===== config.mk =====
export PLATFORM = ihp-sg13g2
export DESIGN_NAME = pushbutton_conditioner
export DESIGN_NICKNAME = d
export VERILOG_FILES = /design/src/rtl/pushbutton_conditioner.sv
export SDC_FILE = /design/constraint.sdc
export NUM_CORES = 1
export LEC_CHECK = 0
export BUFFER_PORTS_ARGS = -buffer_cell sg13g2_buf_2
export CAP_MARGIN = 40
export CORE_AREA = 18 18 81 84
export CTS_CLUSTER_DIAMETER = 200
export DETAILED_ROUTE_END_ITERATION = 16
export DIE_AREA = 0 0 99 102
export GPL_ROUTABILITY_DRIVEN = 0
export PLACE_DENSITY = 0.37
export SYNTH_ARGS = -nofsm -noshare
export SYNTH_HDL_FRONTEND = slang
export SYNTH_SLANG_ARGS = --single-unit

===== constraint.sdc =====
create_clock -name clock -period 1.5 [get_ports clock]
set_input_delay 0.075 -clock clock [delete_from_list [all_inputs] [get_ports clock]]
set_output_delay 0.075 -clock clock [all_outputs]
set_load 0.03 [all_outputs]

===== src/rtl/pushbutton_conditioner.sv =====
// rtl/pushbutton_conditioner.sv - push-button synchroniser, debouncer and press/release/long-press event generator (optional PUSHBUTTON_LONGPRESS_EN)
module pushbutton_conditioner #(
    parameter int DEBOUNCE_CYCLES   = 4,
    parameter int LONG_PRESS_CYCLES = 16
) (
    input  logic clock,
    input  logic resetN,
    input  logic pushButton,
    output logic buttonLevel,
    output logic pressPulse,
    output logic releasePulse,
    output logic longPressPulse
);

    localparam int DW = $clog2(DEBOUNCE_CYCLES + 1);
    localparam logic [DW-1:0] DB_LAST = DW'(DEBOUNCE_CYCLES);

    typedef enum logic [1:0] {
        RELEASED      = 2'd0,
        CHECK_PRESS   = 2'd1,
        PRESSED       = 2'd2,
        CHECK_RELEASE = 2'd3
    } state_t;

    // Both counts must be at least one for the counters to make sense.
    if (DEBOUNCE_CYCLES < 1 || LONG_PRESS_CYCLES < 1) begin : g_bad_param
        $error("pushbutton_conditioner: DEBOUNCE_CYCLES and LONG_PRESS_CYCLES must be >= 1");
    end

    logic          sync1_q, sync2_q;
    state_t        state_q, state_d;
    logic [DW-1:0] db_q, db_d;
    logic          level_q, level_d;
    logic          press_q, press_d;
    logic          release_q, release_d;

    // Two-flop synchroniser for the asynchronous button pin.
    always_ff @(posedge clock) begin
        if (!resetN) begin
            sync1_q <= 1'b0;
            sync2_q <= 1'b0;
        end else begin
            sync1_q <= pushButton;
            sync2_q <= sync1_q;
        end
    end

    // Debounce FSM next state; a transition is accepted on the DEBOUNCE_CYCLES-th consecutive sample.
    always_comb begin
        state_d   = state_q;
        db_d      = db_q;
        press_d   = 1'b0;
        release_d = 1'b0;
        case (state_q)
            RELEASED: begin
                if (sync2_q) begin
                    if (DB_LAST == DW'(1)) begin
                        state_d = PRESSED;
                        press_d = 1'b1;
                        db_d    = '0;
                    end else begin
                        state_d = CHECK_PRESS;
                        db_d    = DW'(1);
                    end
                end
            end
            CHECK_PRESS: begin
                if (!sync2_q) begin
                    state_d = RELEASED;
                    db_d    = '0;
                end else if (db_q == DB_LAST - DW'(1)) begin
                    state_d = PRESSED;
                    press_d = 1'b1;
                    db_d    = '0;
                end else begin
                    db_d = db_q + DW'(1);
                end
            end
            PRESSED: begin
                if (!sync2_q) begin
                    if (DB_LAST == DW'(1)) begin
                        state_d   = RELEASED;
                        release_d = 1'b1;
                        db_d      = '0;
                    end else begin
                        state_d = CHECK_RELEASE;
                        db_d    = DW'(1);
                    end
                end
            end
            CHECK_RELEASE: begin
                if (sync2_q) begin
                    state_d = PRESSED;
                    db_d    = '0;
                end else if (db_q == DB_LAST - DW'(1)) begin
                    state_d   = RELEASED;
                    release_d = 1'b1;
                    db_d      = '0;
                end else begin
                    db_d = db_q + DW'(1);
                end
            end
            default: begin
                state_d = RELEASED;
                db_d    = '0;
            end
        endcase
        level_d = (state_d == PRESSED) || (state_d == CHECK_RELEASE);
    end

    // FSM state and registered outputs; level and pulses change on the same edge.
    always_ff @(posedge clock) begin
        if (!resetN) begin
            state_q   <= RELEASED;
            db_q      <= '0;
            level_q   <= 1'b0;
            press_q   <= 1'b0;
            release_q <= 1'b0;
        end else begin
            state_q   <= state_d;
            db_q      <= db_d;
            level_q   <= level_d;
            press_q   <= press_d;
            release_q <= release_d;
        end
    end

    assign buttonLevel  = level_q;
    assign pressPulse   = press_q;
    assign releasePulse = release_q;

`ifdef PUSHBUTTON_LONGPRESS_EN
    localparam int HW = $clog2(LONG_PRESS_CYCLES + 1);
    localparam logic [HW-1:0] HOLD_MAX = HW'(LONG_PRESS_CYCLES);

    logic [HW-1:0] hold_q, hold_d;
    logic          long_q, long_d;
    logic          entering_pressed;
    logic          holding;

    assign entering_pressed = (state_d == PRESSED) &&
                              ((state_q == RELEASED) || (state_q == CHECK_PRESS));
    assign holding          = (state_q == PRESSED) || (state_q == CHECK_RELEASE);

    // Saturating hold counter; release acceptance wins over a same-edge long-press event.
    always_comb begin
        hold_d = hold_q;
        long_d = 1'b0;
        if (state_d == RELEASED || entering_pressed) begin
            hold_d = '0;
        end else if (holding && hold_q != HOLD_MAX) begin
            hold_d = hold_q + HW'(1);
            long_d = (hold_q == HOLD_MAX - HW'(1));
        end
    end

    // Hold counter and long-press pulse registers.
    always_ff @(posedge clock) begin
        if (!resetN) begin
            hold_q <= '0;
            long_q <= 1'b0;
        end else begin
            hold_q <= hold_d;
            long_q <= long_d;
        end
    end

    assign longPressPulse = long_q;
`else
    assign longPressPulse = 1'b0;
`endif

endmodule


# == After elaboration in Yosys (flattened, before gate mapping) ==
# Cells that the tools add are included.
# totals
register_bits,10
inputBits,3
word_cells,37
out_inout_bits,4
# classes
n_reduce_logical,5
bitwise_logic,2
muxes,14
n_eq_ne,8
addsub,1
# ops
op,n
$mux W3,5
$mux W2,6
$pmux W3 S4,1
$eq A2 B2 Y1 const B,4
$pmux W2 S4,1
$ne A2 B2 Y1 const B,2
$add A3 B1 Y3 const B,1
$eq A3 B2 Y1 const B,1
$reduce_and A3 Y1,1
$reduce_or A3 Y1,1
$eq A2 B1 Y1 const B,1
$logic_not A2 Y1,1
$not A1 Y1,2
$reduce_and A2 Y1,1
$logic_or A1 B1 Y1,1
$mux W1,1

# == Longest topological paths before layout ==
# Gate-level depths: netlist (run 1).
# depth
word_depth,6
depth_mapped,3
depth_no_buf,3

# == Least setup slack after synthesis (run 1) ==
# Ideal clock, no wire load.
# synth_timing
path_kind,register to register
startpoint,register state_q[1]
endpoint,register db_q[1]
t_arrival_ps,698
slack_ps,675
n_path_buf,0
setup_time_ps,127
required_time_ps,1373
period_less_slack_ps,825
path_stages_with_launch,4
path_cell_list,dfrbpq_1 xor2_1 or4_1 nand3_1
# synth_between
elab_chain_cells,3
elab_cells_between_ends,8
classes_between,eq/ne: 5; mux: 1; reduce/logical: 2
# synth_lines
element,line_no,source
start: declaration,31,"state_t state_q, state_d;"
start signal: assignment,120,state_q <= state_d;
$eq A2 B2 Y1 or $logic_not A2 Y1 (tied branches),54,case (state_q)
$ne A2 B2 Y1 (no source line),n/a,
$reduce_and A2 Y1 (no source line),n/a,
end signal: assignment,115,db_q <= '0;
end signal: assignment,121,db_q <= db_d;
end: declaration,32,"logic [DW-1:0] db_q, db_d;"
# Several ways; a longest one is shown, not always the timed one.
# A chain may end at the register's enable or synchronous reset.

# == Final worst setup path (run 1) ==
# layout_timing
startpoint,register sync2_q
endpoint,register db_q[1]
# layout_between
elab_chain_cells,2
elab_cells_between_ends,6
classes_between,eq/ne: 2; mux: 3; reduce/logical: 1
# layout_lines
element,line_no,source
start: declaration,30,"logic sync1_q, sync2_q;"
start signal: assignment,44,sync2_q <= sync1_q;
$mux W3 (tied with other cells),92,if (sync2_q) begin
$pmux W3 S4 or $reduce_and A2 Y1 (tied branches),n/a,
# Several ways; a longest one is shown, not always the timed one.

==> metrics.yaml, run 1 <==
yosys:
  synthCells: 42
  ys_seq_elements: 9
  synth_top_area_share_pct: 60.1
  yosys.area.top_type: "dfrbpq_1"
  synth_compound_area_share_pct: 6.68
  yosys-top-cells-area: "dfrbpq_1 60%, and2_1 5.0%, inv_1 3.7%"
  avgSynthCellArea_um2: 17.5
  ys_seq_area_share_pct: 60.1
  synth_comb_area_leader: "simple AND/OR/NAND/NOR gates"
  ys_types: 19
  synthSimpleGateAreaFrac_pct: 24.5
  synth_mux_area_share_pct: 0
  synth_warnings: 1
  synthXorXnorAreaFrac_pct: 1.98
  syn_area_um2: 733
clock_network:
  cts_buffers: 3
  clock_sinks: 9
  cts_hold_repair.buffers: 0
  postCtsResizedCells: 0
  clk_path_buf_depth: 2
  clk_latency_ns: 0.16
  cts_tree: "done"
  post_cts.repair.setup_buffers: 0
  clk_pin_slew_ns: 0.06
  root_buffer: "buf_2"
  h-tree-depth: 1
die:
  fp.dieH_um: 102
  coreArea_um2: 4010
  start_util_pct: 18.3
  die_width_um: 99
  rows: 17
  die-area_um2: 10100
  pin_count: 7
  nWellTaps: 0
timing:
  setup_viol: 0
  hold_slack_ns: 0.0635
  drv_slew: 0
  drv_fanout: 0
  max_freq_ghz: 1.20
  finalCritPeriodShare_pct: 55.7
  relSlewSlack_pct: 89.9
  grt_setup_unrepaired: "false"
  tightest_slew_ns: 0.253
  hold_viol: 0
  fin_skew_ns: 0.00379
  min_period_ns: 0.836
  tns_ns: 0
finish:
  finalNetCount: 62
  fillers: 300
  diodes: 0
  syn_to_final_growth_pct: 17.6
  drive_gt1_share_pct: 15.5
grt:
  antenna_found_initial: 0
  grt_max_degree: 8
  grt_pass1_wl_um: 1620
  overflow: 0
  grt_pass1_vias: 286
  track_usage_pct: 1.59
detailed_routing:
  routed_wl_um: 1010
  drc: 0
  drtPass1Iterations: 2
  ant_nets: 0
  vias: 280
  avgViaCountPerCell: 4.83
  avgRoutedWirePerCell_um: 17.4
  first_iter_violations: 9
power_and_ir_drop:
  p_leak_uw: 0.195
  powerDensity_nw_per_um2: 509
  irDropWorstVdd_mv: 2.95
worst_setup_path:
  worstSetupEndpointType: "flip-flop"
  critPathLaunchType: "flip-flop"
  crit_fanout: 7
  path_class: "flip-flop to flip-flop"
  critPathRequiredTime_ns: 1.54
  arrival_ns: 0.87
min_path:
  hp-class: "input pin to flip-flop"
placement:
  port_buffers: 5
  hpwl_um: 779
run_status:
  outcome: "finished, final reports clean"
job:
  max-cap-violations: 0
## cells in the mapped netlist
master    instances
a21o_1            1
a21oi_1           3
and2_1            4
buf_1             1
dfrbpq_1          9
inv_1             5
nand2_1           3
nand3_1           3
nand3b_1          1
nand4_1           2
nor2_1            1
nor2b_1           1
nor3_1            2
o21ai_1           1
or2_2             1
or4_1             1
tiehi             1
tielo             1
xor2_1            1
## layout make-up
type                    count  area [um^2]  area share [%]
repair buffers              5         45.4            5.26
tie cells                  10         72.6            8.42
multi-input cells          25          243            28.2
clock buffers               3         27.2            3.16
clock inverters             1         5.44           0.632
inverters                   5         27.2            3.16
flip-flops and latches      9          441            51.2
## logic make-up after synthesis
logic type | after synthesis
AND/OR/NAND/NOR | 19
flip-flops | 9
buffers and inverters | 6
AO/OA/AOI/OAI | 5
other | 2
XOR/XNOR | 1
## flip-flops by register name, summed over array words and instances, names as in the netlist
signal	cells
db_q	3
pressPulse	1
releasePulse	1
state_q	2
sync1_q	1
sync2_q	1
## cell usage in the layout, fill, tap and decap left out, drive strengths merged
master  count
o21ai       1
and2        4
or2         1
inv         6
nand4       2
nor2b       1
or4         1
a21oi       3
dfrbpq      9
nand3b      1
nand2       3
nand3       3
buf         8
nor3        2
tiehi       9
nor2        1
tielo       1
xor2        1
a21o        1
## where the power goes
part | switching [uW] | total, uW | internal, uW
clock network | 53.1 | 95.1 | 41.8
logic | 9.13 | 13.8 | 4.70
registers | 2.43 | 330 | 327
## routing by layer
| layer | vias up | part of all wire (%) | wire length (um) | track usage (%) |
|---|---|---|---|---|
| Metal3 | 0 | 53 | 537 | 3.16 |
| Metal5 | - | 0 | 0 | 0 |
| Metal1 | 165 | - | - | - |
| Metal4 | 0 | 0 | 0 | 0 |
| Metal2 | 115 | 47 | 472 | 3.15 |
## critical path, cell delays in order (launching register included)
cell	delay [ns]
dfrbpq_1	0.23
xor2_1	0.26
nand4_1	0.16
nand3_1	0.06
## worst paths after layout
check / from / endpoint / slack (ns) / cells past startpoint
max: sync2_q$_SDFF_PN0_ / db_q[1]$_SDFFE_PN0P_ / 0.66 / 3
min: pushButton / sync1_q$_SDFF_PN0_ / 0.06 / 2
min reg2reg: sync1_q$_SDFF_PN0_ / sync2_q$_SDFF_PN0_ / 0.27 / 1
max reg2reg: sync2_q$_SDFF_PN0_ / db_q[1]$_SDFFE_PN0P_ / 0.66 / 3
## metrics by stage
step           cells  power, uW  worst slack [ns]  area (um^2)  utilization (%)
2_1_floorplan     50        345             0.675          791                -
3_3_place_gp      54        349             0.674          829             20.7
3_5_place_dp      54        349             0.688          829             20.7
4_1_cts           58        445             0.650          862             21.5
5_1_grt           58        455             0.576          862             21.5
6_report          58        439             0.664          862             21.5
Power figures use the tool's default switching activity.
==> inputs of run 2 (changes only) <==
--- a/config.mk
+++ b/config.mk
@@ -5,6 +5,7 @@
 export SDC_FILE = /design/constraint.sdc
 export NUM_CORES = 1
 export LEC_CHECK = 0
+export ABC_AREA = 1
 export BUFFER_PORTS_ARGS = -buffer_cell sg13g2_buf_2
 export CAP_MARGIN = 40
 export CORE_AREA = 18 18 81 84
@@ -12,7 +13,7 @@
 export DETAILED_ROUTE_END_ITERATION = 16
 export DIE_AREA = 0 0 99 102
 export GPL_ROUTABILITY_DRIVEN = 0
-export PLACE_DENSITY = 0.37
+export PLACE_DENSITY = 0.38
 export SYNTH_ARGS = -nofsm -noshare
 export SYNTH_HDL_FRONTEND = slang
 export SYNTH_SLANG_ARGS = --single-unit
==> constraint.sdc (replaced) <==
create_clock -name clock -period 0.8 [get_ports clock]
set_input_delay 0.04 -clock clock [delete_from_list [all_inputs] [get_ports clock]]
set_output_delay 0.04 -clock clock [all_outputs]
set_load 0.03 [all_outputs]
==> metrics.yaml, run 2 <==
min_path:
  hp-class: "input pin to flip-flop"
yosys:
  synthCells: 44  # +4.8%
  synth_warnings: 1  # unchanged
  synth-main-ff-cell: "dfrbpq_1"
  synth_top_area_share_pct: 58.7  # -1.5 points
  ys_seq_elements: 9  # unchanged
  avgSynthCellArea_um2: 17.1  # -2.2%
  ys_types: 15  # -4
  synthSimpleGateAreaFrac_pct: 29.5  # +5.0 points
  synth_mux_area_share_pct: 0  # unchanged
  yosys.area.top_type: "dfrbpq_1"
  netlist_top_cells_count: "9 x dfrbpq_1, 9 x nand2_1, 7 x inv_1"
  synthXorXnorAreaFrac_pct: 3.86  # +1.9 points
  syn_area_um2: 751  # +2.5%
  synth_compound_area_share_pct: 0  # -6.7 points
  synth_comb_area_leader: "simple AND/OR/NAND/NOR gates"
  ys_seq_area_share_pct: 58.7  # -1.5 points
  yosys-top-cells-area: "dfrbpq_1 59%, nand2_1 8.7%, nor3_2 6.5%"
power_and_ir_drop:
  p_seq_share_pct: 75.7  # +0.5 points
  pwr-share-comb_pct: 3.4  # +0.2 points
  intPower_uw: 703  # +88%
  powerDensity_nw_per_um2: 911  # +79%
  p_leak_uw: 0.194  # -0.52%
  p_switching_uw: 116  # +79%
  clock_power_share_pct: 20.9  # -0.8 points
  irDropWorstVdd_mv: 2.98  # +1.0%
  swShare_pct: 14.1  # -0.62 points
finish:
  syn_to_final_growth_pct: 19.6
  final_cell_mix: "9 x nand2_1, 9 x tiehi, 8 x inv_1, 8 x buf_2, 7 x dfrbpq_1"
  top_register: "db_q"
  finalNetCount: 66  # +6.5%
  largest_registers: "db_q x3, state_q x2"
  diodes: 0  # unchanged
  largest_reg_flops: 3  # unchanged
  final_cells: 62  # +6.9%
  drive_gt1_share_pct: 27.4  # +12 points
detailed_routing:
  avgViaCountPerCell: 4.55  # -5.8%
  first_iter_violations: 10  # +1
  drtPass1Iterations: 2  # unchanged
  ant_nets: 0  # unchanged
  drc: 0  # unchanged
  routed_wl_um: 915  # -9.3%
  avgRoutedWirePerCell_um: 14.8  # -15%
  vias: 282  # +0.71%
placement:
  hpwl_um: 759  # -2.6%
  pre_cts_slack_ns: 0.0945  # -0.593 ns
  port_buffers: 5  # unchanged
  dp.cells: 58  # +7.4%
die:
  coreArea_um2: 4010  # unchanged
  die_width_um: 99  # unchanged
  start_util_pct: 18.7  # +0.45 points
  nWellTaps: 0  # unchanged
  fp.dieH_um: 102  # unchanged
  die-area_um2: 10100  # unchanged
  pin_count: 7  # unchanged
  rows: 17  # unchanged
timing:
  max_freq_ghz: 1.41  # +18%
  min_period_ns: 0.708  # -0.128 ns
  hold_viol: 0  # unchanged
  setup_viol: 0  # unchanged
  relSlewSlack_pct: 93.9  # +4.0 points
  grt_setup_unrepaired: "false"
  drv_fanout: 0  # unchanged
  tns_ns: 0  # unchanged
  tightest_slew_ns: 0.152  # -0.101 ns
  drv_slew: 0  # unchanged
  setup_slack_ns: 0.0923  # -0.572 ns
  fin_skew_ns: 0.00300  # -0.000790 ns
  finalCritPeriodShare_pct: 88.5  # +33 points
worst_setup_path:
  max_stage_delay_ns: 0.22  # -0.04 ns
  worstSetupEndpointType: "flip-flop"
  crit_fanout: 4  # -3
  path_cells: "xor2_1 > nand2_1 > nand2b_1 > nor2b_2"
  crit_family: "flip-flops"
  cp_num_buf_inv: 0  # unchanged
  arrival_ns: 0.74  # -0.13 ns
  critPathRequiredTime_ns: 0.83  # -0.71 ns
  slowest_stage: "dfrbpq_1"
  path_class: "flip-flop to flip-flop"
  critPathLaunchType: "flip-flop"
clock_network:
  clk_pin_slew_ns: 0.05  # about the same
  clk_latency_ns: 0.15  # about the same
  root_buffer: "buf_2"
  clk_path_buf_depth: 2  # unchanged
  clock_sinks: 9  # unchanged
  cts_tree: "done"
  h-tree-depth: 1  # unchanged
  cts_buffers: 3  # unchanged
grt:
  grt_pass1_vias: 282  # -1.4%
  grt_pass1_wl_um: 1530  # -5.8%
  grt_max_degree: 7  # -1
  overflow: 0  # unchanged
  track_usage_pct: 1.54  # -0.042 points
  antenna_found_initial: 0  # unchanged
run_status:
  outcome: "finished, final reports clean"
job:
  max-cap-violations: 0  # unchanged
run 2: cell types whose count changed after synthesis, sizes merged, moves of 2 or more:
cell | previous run | this run
nand4 | 2 | 0
and2 | 4 | 0
a21oi | 3 | 0
nor3 | 2 | 5
nand2 | 3 | 11
inv | 5 | 7
run 2: worst paths after layout:
check / start / end / slack (ns) / cells after the start
setup / recovery: state_q[1]$_SDFF_PN0_ / db_q[1]$_SDFFE_PN0P_ / 0.09 / 4
hold / removal: pushButton / sync1_q$_SDFF_PN0_ / 0.03 / 3
setup reg to reg: state_q[1]$_SDFF_PN0_ / db_q[1]$_SDFFE_PN0P_ / 0.09 / 4
hold reg to reg: sync1_q$_SDFF_PN0_ / sync2_q$_SDFF_PN0_ / 0.26 / 2
run 2: final cells by class:
cell class	instances	area, um^2
Inverter	7	38.1
Clock buffer	3	27.2
Timing Repair Buffer	7	59.9
Clock inverter	1	5.44
Tie cell	10	72.6
Fill cell	293	3110
Multi-Input combinational cell	25	250
Sequential cell	9	445
run 2: cells by family after synthesis:
kind of cell,Yosys count
other,2
xor gates and xnor gates,2
and+or+nand+nor,23
buffers and inverters,8
DFF,9
run 2: repair_timing:
action | in CTS | in global routing
gates resized for setup | 0 | 2
hold buffers | 0 | 0
setup buffers | 0 | 0
hold endpoints to repair | 0 | 0
setup endpoints to repair | 0 | 1
run 2: power by group through the flow:
stage | clock network (uW) | registers [uW] | logic [uW]
detailed placement | 0 | 628 | 27.8
global route | 197 | 618 | 32.5
floorplan | 0 | 627 | 19.5
CTS | 183 | 617 | 27.8
global placement | 0 | 628 | 27.5
finish | 171 | 619 | 27.9
run 2: routing by layer:
| layer | track usage, % | wire, um | vias to the layer above |
|---|---|---|---|
| Metal2 | 3.39 | 445 | 114 |
| Metal3 | 2.82 | 456 | 4 |
| Metal1 | - | - | 164 |
| Metal4 | 0 | 13 | 0 |
| Metal5 | 0 | 0 | - |
run 2: metrics by stage:
stage	cell area, um^2	power, uW	utilization [%]	hold WS (ns)
2_1_floorplan	809	647	-	0.119
3_3_place_gp	862	655	21.5	0.187
3_5_place_dp	862	655	21.5	0.192
4_1_cts	894	828	22.3	0.0162
5_1_grt	898	848	22.4	0.0141
6_report	898	818	22.4	0.0266
run 2: tightest hold or removal path: cells and delay by family:
kind	cells	cell delay (ns)
and+or+nand+nor	1	0.03
buffers and inverters	2	0.08
==> inputs of run 3 (changes only) <==
--- a/config.mk
+++ b/config.mk
@@ -14,6 +14,7 @@
 export DIE_AREA = 0 0 99 102
 export GPL_ROUTABILITY_DRIVEN = 0
 export PLACE_DENSITY = 0.38
+export RECOVER_POWER = 100
 export SYNTH_ARGS = -nofsm -noshare
 export SYNTH_HDL_FRONTEND = slang
 export SYNTH_SLANG_ARGS = --single-unit
==> metrics.yaml, run 3 (synthesized netlist as in run 2, its figures left out) <==
job:
  max-cap-violations: 0  # unchanged
timing:
  relSlewSlack_pct: 93.9  # about the same
  fin_skew_ns: 0.00317  # +0.000171 ns
  grt_setup_unrepaired: "false"
  hold_viol: 0  # unchanged
  tightest_slew_ns: 0.154  # +0.00185 ns
  drv_slew: 0  # unchanged
  max_freq_ghz: 1.41  # about the same
  min_period_ns: 0.708  # +0.000351 ns
  tns_ns: 0  # unchanged
  setup_viol: 0  # unchanged
  finalCritPeriodShare_pct: 88.5  # about the same
  drv_fanout: 0  # unchanged
finish:
  drive_gt1_share_pct: 21.0  # -6.5 points
  largest_reg_flops: 3  # unchanged
  syn_to_final_growth_pct: 18.6
  top_register: "db_q"
  post-route-util_pct: 22.2  # -0.18 points
  largest_registers: "db_q x3, state_q x2"
  finalNetCount: 66  # unchanged
  diodes: 0  # unchanged
  final_cell_mix: "9 x nand2_1, 9 x tiehi, 8 x inv_1"
detailed_routing:
  ant_nets: 0  # unchanged
  drtPass1Iterations: 2  # unchanged
  wl_metal2_um: 439  # -1.3%
  routed-wl-metal4_um: 13  # unchanged
  routed_wl_um: 902  # -1.4%
  vias: 278  # -1.4%
  wl_metal3_um: 449  # -1.5%
  first_iter_violations: 18  # +8
  drc: 0  # unchanged
  avgRoutedWirePerCell_um: 14.5  # -1.4%
  avgViaCountPerCell: 4.48  # -1.4%
die:
  start_util_pct: 18.7  # unchanged
  die-area_um2: 10100  # unchanged
  nWellTaps: 0  # unchanged
  coreArea_um2: 4010  # unchanged
  rows: 17  # unchanged
  fp.dieH_um: 102  # unchanged
  pin_count: 7  # unchanged
  die_width_um: 99  # unchanged
power_and_ir_drop:
  irDropWorstVdd_mv: 3.20  # +7.1%
  powerDensity_nw_per_um2: 918  # +0.71%
  p_leak_uw: 0.194  # -0.17%
clock_network:
  root_buffer: "buf_2"
  cts_hold_repair.buffers: 0  # unchanged
  clk_latency_ns: 0.15  # about the same
  cts_tree: "done"
  clock_sinks: 9  # unchanged
  cts_buffers: 3  # unchanged
  h-tree-depth: 1  # unchanged
  clk_path_buf_depth: 2  # unchanged
  post_cts.repair.setup_buffers: 0  # unchanged
  postCtsResizedCells: 0  # unchanged
  clk_pin_slew_ns: 0.05  # about the same
placement:
  port_buffers: 5  # unchanged
  hpwl_um: 759  # unchanged
grt:
  track_usage_pct: 1.54  # unchanged
  grt_pass1_wl_um: 1530  # unchanged
  antenna_found_initial: 0  # unchanged
  grt_pass1_vias: 282  # unchanged
  overflow: 0  # unchanged
  grt_max_degree: 7  # unchanged
worst_setup_path:
  max_stage_delay_ns: 0.22  # about the same
  r2r_end: "db_q[1]$_SDFFE_PN0P_"
  path_class: "flip-flop to flip-flop"
  critPathRequiredTime_ns: 0.83  # about the same
  worstSetupEndpointType: "flip-flop"
  path_cells: "xor2_1 > nand2_1 > nand2b_1 > nor2b_2"
  critPathLaunchType: "flip-flop"
  crit_fanout: 4  # unchanged
  worst-r2r-cell-count: 4  # unchanged
  r2r_slack_ns: 0.09  # about the same
  arrival_ns: 0.74  # about the same
  slowest_stage: "dfrbpq_1"
  worstReg2RegStart: "state_q[1]$_SDFF_PN0_"
min_path:
  min_to: "sync1_q$_SDFF_PN0_"
  hp-start: "pushButton"
  hp-class: "input pin to flip-flop"
  hold-path-cell-count: 3  # unchanged
run_status:
  outcome: "finished, final reports clean"
-- run 3: cell count changes in the layout (fill, tap and decap cells not counted) --
| cell | delta |
|---|---|
| buf_1 | +4 |
| buf_2 | -4 |
-- run 3: area by class of cell --
class / instances / area (um^2)
flip-flops and latches: 9 / 445
inverters: 7 / 38.1
multi-input cells: 25 / 250
clock buffers: 3 / 27.2
clock inverters: 1 / 5.44
repair buffers: 7 / 52.6
tie cells: 10 / 72.6
fillers: 295 / 3120
-- run 3: power by group --
part	internal, uW	switching [uW]	total (uW)
Clock	78.1	92.6	171
Combinational	8.07	19.2	27.2
Sequential	616	3.60	619
-- run 3: critical path: cells and delay by family, from the launching register on --
family        cells  cell delay, ns
flops             1            0.22
simple gates      3            0.20
xor+xnor          1            0.16
-- run 3: stage by stage --
stage	total power, uW	cell area (um^2)	hold slack [ns]	setup WS (ns)	instances
finish	817	891	0.0252	0.0920	62
global route	847	891	0.0141	0.0190	62
floorplan	647	809	0.119	0.0106	52
CTS	828	894	0.0162	0.0725	62
detailed placement	655	862	0.192	0.0945	58
global placement	655	862	0.187	0.0874	58
-- run 3: per-layer routing --
| metal | GRT usage (%) | vias to the layer above | part of all wire [%] |
|---|---|---|---|
| Metal3 | 2.82 | 4 | 50 |
| Metal1 | - | 164 | - |
| Metal2 | 3.39 | 110 | 49 |
| Metal4 | 0 | 0 | 1.4 |
| Metal5 | 0 | - | 0 |
-- run 3: worst max-delay path by stage --
stage                               start                     to  slack, ns  cells past startpoint
floorplan           state_q[1]$_SDFF_PN0_   db_q[1]$_SDFFE_PN0P_       0.01                      4
global placement     db_q[0]$_SDFFE_PN0P_  pressPulse$_SDFF_PN0_       0.09                      4
detailed placement   db_q[0]$_SDFFE_PN0P_  pressPulse$_SDFF_PN0_       0.09                      4
CTS                  db_q[0]$_SDFFE_PN0P_  pressPulse$_SDFF_PN0_       0.07                      4
global route        state_q[0]$_SDFF_PN0_  pressPulse$_SDFF_PN0_       0.02                      4
finish              state_q[1]$_SDFF_PN0_   db_q[1]$_SDFFE_PN0P_       0.09                      4
